===== src/rtl/trap_sequencer.sv =====
// rtl/trap_sequencer.sv - trap prioritisation and entry/return sequencing for the RV32IC pipeline
module trap_sequencer #(
   parameter logic [31:0] VEC_NMI    = 32'd3741,
   parameter logic [31:0] VEC_ECALL  = 32'd3757,
   parameter logic [31:0] VEC_EBREAK = 32'd3773,
   parameter logic [31:0] VEC_TIMER  = 32'd3789,
   parameter logic [31:0] VEC_EXT    = 32'd3805
) (
   input  logic        clk,
   input  logic        rst,
   input  logic        nmi,
   input  logic [7:0]  irq,
   input  logic        timer_irq,
   input  logic        ecall,
   input  logic        ebreak,
   input  logic        mret,
   input  logic [3:0]  mie,
   input  logic        boundary,
   input  logic [31:0] ex_pc,
   input  logic [31:0] next_pc,
   input  logic [31:0] mepc,
   input  logic        redirect_ack,
   output logic        flush,
   output logic        mepc_we,
   output logic [31:0] mepc_wdata,
   output logic        redirect_valid,
   output logic [31:0] redirect_pc,
   output logic [2:0]  cause,
   output logic        in_handler
);

   typedef enum logic [2:0] {S_IDLE, S_SAVE, S_VECT, S_HANDLER, S_RET} state_t;

   state_t      r_state;
   state_t      w_next;
   logic        r_nmi_q;
   logic        r_nmi_pend;
   logic        r_nmi_active;
   logic        r_in_handler;
   logic [2:0]  r_cause;
   logic [31:0] r_vector;
   logic [31:0] r_mepc_wdata;

   logic        w_nmi_rise;
   logic        w_nmi_req;
   logic        w_timer_q;
   logic        w_ext_q;
   logic        w_ecall_q;
   logic [2:0]  w_irq_num;
   logic [31:0] w_ext_vec;
   logic [2:0]  w_sel_cause;
   logic [31:0] w_sel_vec;
   logic [31:0] w_sel_wdata;
   logic        w_take_idle;
   logic        w_take_nest;
   logic        w_take;

   // A fresh edge counts in the same cycle so an NMI beats sources sampled alongside it.
   assign w_nmi_rise = nmi & ~r_nmi_q;
   assign w_nmi_req  = r_nmi_pend | w_nmi_rise;
   assign w_timer_q  = timer_irq & mie[0] & mie[3];
   assign w_ext_q    = (|irq) & mie[1] & mie[3];
   assign w_ecall_q  = ecall & mie[2] & mie[3];

   always_comb begin
      w_irq_num = 3'd0;
      for (int i = 7; i >= 0; i--) begin
         if (irq[i]) w_irq_num = i[2:0];
      end
   end

   assign w_ext_vec = VEC_EXT + ({29'd0, w_irq_num} << 4);

   always_comb begin
      w_sel_cause = 3'd0;
      w_sel_vec   = 32'd0;
      w_sel_wdata = next_pc;
      if (w_nmi_req) begin
         w_sel_cause = 3'd1;
         w_sel_vec   = VEC_NMI;
      end else if (ebreak) begin
         w_sel_cause = 3'd2;
         w_sel_vec   = VEC_EBREAK;
         w_sel_wdata = ex_pc;
      end else if (w_timer_q) begin
         w_sel_cause = 3'd3;
         w_sel_vec   = VEC_TIMER;
      end else if (w_ext_q) begin
         w_sel_cause = 3'd4;
         w_sel_vec   = w_ext_vec;
      end else if (w_ecall_q) begin
         w_sel_cause = 3'd5;
         w_sel_vec   = VEC_ECALL;
         w_sel_wdata = ex_pc;
      end
   end

   assign w_take_idle = (r_state == S_IDLE) && boundary && (w_sel_cause != 3'd0);
   assign w_take_nest = (r_state == S_HANDLER) && boundary && w_nmi_req && !r_nmi_active;
   assign w_take      = w_take_idle | w_take_nest;

   always_comb begin
      w_next         = r_state;
      flush          = 1'b0;
      mepc_we        = 1'b0;
      redirect_valid = 1'b0;
      redirect_pc    = 32'd0;
      case (r_state)
         S_IDLE: begin
            if (w_take_idle) w_next = S_SAVE;
         end
         S_SAVE: begin
            flush   = 1'b1;
            mepc_we = 1'b1;
            w_next  = S_VECT;
         end
         S_VECT: begin
            flush          = 1'b1;
            redirect_valid = 1'b1;
            redirect_pc    = r_vector;
            if (redirect_ack) w_next = S_HANDLER;
         end
         S_HANDLER: begin
            if (w_take_nest) w_next = S_SAVE;
            else if (mret)   w_next = S_RET;
         end
         S_RET: begin
            flush          = 1'b1;
            redirect_valid = 1'b1;
            redirect_pc    = mepc;
            if (redirect_ack) w_next = S_IDLE;
         end
         default: w_next = S_IDLE;
      endcase
   end

   always_ff @(posedge clk) begin
      if (rst) begin
         r_state      <= S_IDLE;
         r_nmi_q      <= 1'b0;
         r_nmi_pend   <= 1'b0;
         r_nmi_active <= 1'b0;
         r_in_handler <= 1'b0;
         r_cause      <= 3'd0;
         r_vector     <= 32'd0;
         r_mepc_wdata <= 32'd0;
      end else begin
         r_state <= w_next;
         r_nmi_q <= nmi;
         if (w_take && w_nmi_req) r_nmi_pend <= 1'b0;
         else if (w_nmi_rise)     r_nmi_pend <= 1'b1;
         if (w_take) begin
            r_cause      <= w_sel_cause;
            r_vector     <= w_sel_vec;
            r_mepc_wdata <= w_sel_wdata;
         end
         if (w_take_nest) r_nmi_active <= 1'b1;
         if (r_state == S_VECT && redirect_ack) r_in_handler <= 1'b1;
         if (r_state == S_RET && redirect_ack) begin
            r_cause      <= 3'd0;
            r_in_handler <= 1'b0;
            r_nmi_active <= 1'b0;
         end
      end
   end

   assign mepc_wdata = r_mepc_wdata;
   assign cause      = r_cause;
   assign in_handler = r_in_handler;

endmodule


===== config.mk =====
export PLATFORM = asap7
export DESIGN_NAME = trap_sequencer
export DESIGN_NICKNAME = d
export VERILOG_FILES = /design/src/rtl/trap_sequencer.sv
export SDC_FILE = /design/constraint.sdc
export NUM_CORES = 1
export LEC_CHECK = 0
export ABC_AREA = 1
export BUFFER_PORTS_ARGS = -buffer_cell BUFx2_ASAP7_75t_R
export CORE_MARGIN = 1.5
export CORE_UTILIZATION = 54
export CORNER = TC
export CTS_CLUSTER_DIAMETER = 10
export DETAILED_ROUTE_END_ITERATION = 12
export PLACE_DENSITY_LB_ADDON = 0.3
export SLEW_MARGIN = 20
export SYNTH_ARGS = -nofsm -noshare
export SYNTH_HDL_FRONTEND = slang
export SYNTH_SLANG_ARGS = --single-unit

===== constraint.sdc =====
# times in ps, capacitances in fF
create_clock -name clk -period 520 [get_ports clk]
set_clock_uncertainty 15 [all_clocks]
set_input_delay 104 -clock clk [delete_from_list [all_inputs] [get_ports clk]]
set_output_delay 104 -clock clk [all_outputs]
set_load 2 [all_outputs]

==> metrics.txt, run 1 <==
Setup Crit Path Kind=flop to primary output; GR Overflow Total=0; Cell Area, Synth=54.3 sq um; largest net degree at the start of global routing=69; Iteration-0 DRC Markers=85; IO Count=188; Finished Core Util=70.5%; flops & latches, synth=48; fill count=577; main flop type after synthesis=DFFHQNx1; LEAKAGE=56.6 nW; hold_buf cts=0; Final Wtd Congestion=0.546; PnR worst setup slack=83.5 ps; Netlist cell types=22; Die X=13.0 microns; Slew Limit Fails=0; main area contributors after synthesis=DFFHQNx1, NOR2x1, AOI21x1; first-pass GRT wire length=2050 microns; HPWL after detailed placement=1070 microns; NumNets Final=802; DR WL/cell=1.69 microns; Synth Instances=511; CTS root buf=BUFx2; Final period util=83.9%; Area Growth Syn to Fin=26.1%; CTS Buf Count=5; worst hold path type=flop to flop; startpoint types=flop; M3 wire length=549 microns; outcome=completed; Crit path required time=401 ps; PwrDens=5680 mW/mm^2; routed wl M4=154 microns; Synth top area share=25.8%; setup repair after global routing missed its margin=false; Worst slew margin=35.2%; CTS H-tree depth=2; antenna-violating nets left=0; multi-input logic area=31.6 sq um; Port Buffer Count=187; ys async rst share=0%; Post-synth top cells=INVx1, NOR2x1, AOI21x1; Vias/cell=5.92; setup slack at placement=112 ps; Setup crit end kind=primary output; slowest library cell on the worst path=NOR2x1; worst slew pin tran=207 ps; Worst path max stage delay=86 ps; CP max FO=36; Mapped Nets=628; Max IR drop VDD=2.36 mV; routed via count=4479; final setup TNS=0 ps; final cell count without fillers=757; final WL=1280 microns; Resize count post-CTS=0; syn_area_per_cell=0.106 sq um; FF/Latch Area=14.0 sq um; full die area=170 sq um; crit path cell chain=NAND2x1 -> NOR2x1 -> AO22x1 -> BUFx2; crit path DAT=318 ps; layout cell share with drive strength beyond 1=34.5%; design area=68.5 sq um; M2 wire length=459 microns; Cell Area, Placed=67.9 sq um; Rows=36; total power=0.389 mW; CTS tree=built; Max Cap Violations=0; clock sink total=48; Residual DRC=0; synth warn=1; Placed Cells=750; first-pass iteration count of the detailed router=4; FMAX=2.29 GHz; Core Area=97.1 sq um; final hold vios=0; Final Hold Slack=37.2 ps; post-synth top area cell=DFFHQNx1; minimum clock period after layout=437 ps; cell with the most instances after synthesis=INVx1; GR Util All Layers=9.19%; sequential cell area fraction in the yosys report=25.8%; effective utilization at floorplan=56.0%; Die H=13.0 microns; Clock transition at path regs=42 ps; Setup violations, final=0; Clk Latency, worst-skew pair=56 ps; clock tree buffer depth=2; post-CTS setup buffers=0; ant diodes=0; vias in the first global route=4558
-- state kept, by name (all words and copies together), names as in the netlist --
name	cells
r_nmi_pend	1
r_nmi_q	1
cause	3
in_handler	1
mepc_wdata	32
r_vector	6
r_nmi_active	1
r_state	3
-- cells by family (layout without fill, tap and decap cells) --
| group | after synthesis | in the layout | synth area share, % |
|---|---|---|---|
| AOI/OAI and AO/OA | 119 | 119 | 23.3 |
| and+or+nand+nor | 184 | 184 | 34.9 |
| DFF | 48 | 48 | 25.8 |
| buffers and inverters | 160 | 334 | 16.0 |
-- report_power, final --
part	total, mW	switching, mW	internal, mW	leakage [nW]
Sequential	0.153	0.0110	0.142	10.8
Combinational	0.183	0.107	0.0763	45.1
Clock	0.0532	0.0334	0.0198	0.716
-- cells in the final DEF, fill, tap and decap left out, types with 2 or more instances in the layout --
master	netlist	layout
AO21x1	44	44
OAI21x1	18	18
INVx1	134	133
NAND2x1	21	21
OR2x2	3	3
NAND3x1	6	6
AO22x1	5	5
AOI21x1	51	51
BUFx6f	1	2
INVx2	1	2
NOR2x1	85	85
BUFx2	17	193
BUFx3	0	3
AND3x1	5	5
AND2x2	29	29
DFFHQNx1	48	48
NOR3x1	32	32
-- layer usage --
layer	up-vias	track usage (%)	part of all wire [%]
M7	-	0	0
M6	2	0	0
M5	2	4.73	9.2
M4	94	3.57	12
M3	300	17.2	43
M2	2194	19.7	36
M1	1887	-	-
-- path summary, 6_finish.rpt --
check	slack [ps]	from	cells past startpoint	to
setup / recovery	83	r_state[0]	4	redirect_pc[5]
hold / removal	37	r_vector[8]	1	r_vector[8]
setup reg to reg	150	r_nmi_q	9	mepc_wdata[14]
hold reg to reg	37	r_vector[8]	1	r_vector[8]
-- critical path, delay by kind of cell, from the launching register on --
family	cells	cell delay, ps
AND/OR/NAND/NOR	2	114
flip-flops	1	68
AO/OA/AOI/OAI	1	53
buffers and inverters	1	23
-- cell type report --
type	count	area share (%)
Tap cell	72	3.07
Timing Repair Buffer	192	20.7
Multi-Input combinational cell	303	46.2
Inverter	135	8.66
Clock buffer	7	0.937
Sequential cell	48	20.4
Power figures use the tool's default switching activity.
==> run 2, diff against run 1 <==
--- a/config.mk
+++ b/config.mk
@@ -8,7 +8,7 @@
 export ABC_AREA = 1
 export BUFFER_PORTS_ARGS = -buffer_cell BUFx2_ASAP7_75t_R
 export CORE_MARGIN = 1.5
-export CORE_UTILIZATION = 54
+export CORE_UTILIZATION = 45
 export CORNER = TC
 export CTS_CLUSTER_DIAMETER = 10
 export DETAILED_ROUTE_END_ITERATION = 12
==> constraint.sdc (replaced) <==
# times in ps, capacitances in fF
create_clock -name clk -period 373 [get_ports clk]
set_clock_uncertainty 15 [all_clocks]
set_input_delay 74.6 -clock clk [delete_from_list [all_inputs] [get_ports clk]]
set_output_delay 74.6 -clock clk [all_outputs]
set_load 2 [all_outputs]
==> metrics.txt, run 2 (same netlist as run 1, synthesis figures left out) <==
clock tree buffer depth=2 (unchanged); Setup violations, final=0 (unchanged); FMAX=2.78 GHz; Finished Core Util=58.8% (-12 points); GR Util All Layers=7.56% (-1.6 points); Final Wtd Congestion=0.541 (-1.1%); CTS tree=built; CP max FO=11 (-69%); startpoint types=flop; HPWL after detailed placement=1070 microns (+0.28%); worst slew pin tran=101 ps (-107 ps); setup slack at placement=14.9 ps (-96.7 ps); PnR worst setup slack=13.3 ps (-70.1 ps); final setup TNS=0 ps (unchanged); most common cell after layout, fill and taps aside=BUFx2; Worst slew margin=68.5% (+33 points); GR Overflow Total=0 (unchanged); antenna-violating nets left=0 (unchanged); clock sink total=48 (unchanged); Die H=14.0 microns (+7.3%); Slew Limit Fails=0 (unchanged); Setup crit end kind=primary output; share of total power in sequential cells=38.5% (-0.7 points); hold_buf cts=0 (unchanged); outcome=completed; clock share of power=15.4% (+1.7 points); max reg flops=32 (unchanged); fill count=685 (+19%); CTS root buf=BUFx4; DR WL/cell=1.61 microns (-4.9%); worst hold path type=input pin to flop; final hold vios=0 (unchanged); Iteration-0 DRC Markers=73 (-14%); Setup Crit Path Kind=flop to primary output; total power=0.555 mW (+42%); NumNets Final=808 (+0.75%); Port Buffer Count=187 (unchanged); layout cell share with drive strength beyond 1=35.2% (+0.71 points); Sw Ratio=38.0% (-0.92 points); Residual DRC=0 (unchanged); Die X=14.0 microns (+7.3%); Area Growth Syn to Fin=28.1%; Clock transition at path regs=26 ps (-16 ps); multi-input logic area=31.7 sq um (about the same); vias in the first global route=4291 (-5.9%); setup repair after global routing missed its margin=false; final WL=1240 microns (-3.1%); Max IR drop VDD=4.01 mV (+70%); effective utilization at floorplan=45.9% (-10 points); first-pass iteration count of the detailed router=3 (-1); full die area=196 sq um (+15%); first-pass GRT wire length=1980 microns (-3.7%); Clk Latency, worst-skew pair=57 ps (about the same); switching power=0.211 mW (+39%); CTS Buf Count=5 (unchanged); combinational share of power=46.2% (-0.9 points); CTS H-tree depth=2 (unchanged); most frequent cells in the layout=BUFx2, INVx1, NOR2x1; crit path DAT=270 ps (-47 ps); Register-to-Register Setup Slack=54 ps (-96 ps); Vias/cell=5.67 (-4.2%); IO Count=188 (unchanged); ant diodes=0 (unchanged); Max Cap Violations=0 (unchanged); Crit path required time=283 ps (-118 ps); routed via count=4369 (-2.5%); FF/Latch Area=14.0 sq um (unchanged); PwrDens=7970 mW/mm^2 (+40%); minimum clock period after layout=360 ps; Final period util=96.4%; Core Area=118 sq um (+22%); largest net degree at the start of global routing=44 (-36%); Int Power=0.344 mW (+45%); Rows=40 (+11%); Final Hold Slack=21.6 ps (-15.6 ps); LEAKAGE=58.2 nW (+2.8%)
-- run 2: power by group through the flow --
| stage | logic [mW] | registers (mW) | clock network [mW] |
|---|---|---|---|
| 2_1_floorplan | 0.206 | 0.218 | 0 |
| 3_3_place_gp | 0.255 | 0.220 | 0 |
| 3_5_place_dp | 0.258 | 0.220 | 0 |
| 4_1_cts | 0.259 | 0.214 | 0.0868 |
| 5_1_grt | 0.271 | 0.215 | 0.0915 |
| 6_report | 0.256 | 0.213 | 0.0853 |
-- run 2: repair_timing --
item | 4_1_cts | 5_1_grt
setup endpoints to repair | 1 | 0
gates resized for setup | 1 | 0
setup buffers | 0 | 0
-- run 2: layout make-up --
class / instances / area share, %
Clock buffer: 7 / 1.13
Inverter: 135 / 8.53
Multi-Input combinational cell: 303 / 45.5
Sequential cell: 48 / 20.1
Tap cell: 80 / 3.35
Timing Repair Buffer: 198 / 21.4
-- run 2: final timing paths --
kind | to | cells past startpoint | start
setup / recovery | redirect_pc[0] | 5 | r_state[1]
hold reg to reg | in_handler | 1 | in_handler
setup reg to reg | mepc_wdata[25] | 9 | r_nmi_q
hold / removal | r_nmi_q | 2 | nmi
-- run 2: per-stage QoR --
| step | cell area, sq um | std cells |
|---|---|---|
| global placement | 68.8 | 764 |
| detailed placement | 68.8 | 764 |
| CTS | 69.6 | 771 |
| finish | 69.6 | 771 |
| global route | 69.6 | 771 |
| floorplan | 54.3 | 511 |
-- run 2: per-layer routing --
metal  part of all wire (%)  routed length, microns  GRT usage, %
M2                       38                     467          16.3
M3                       41                     510          13.7
M4                       12                     152          3.38
M5                      9.0                     112          3.93
M6                        0                       0             0
M7                        0                       0             0
-- run 2: critical path, stage by stage, from the launching register on --
cell	delay [ps]
DFFHQNx1	63
INVx1	24
AND3x2	48
AND2x2	35
AO21x1	20
BUFx2	22
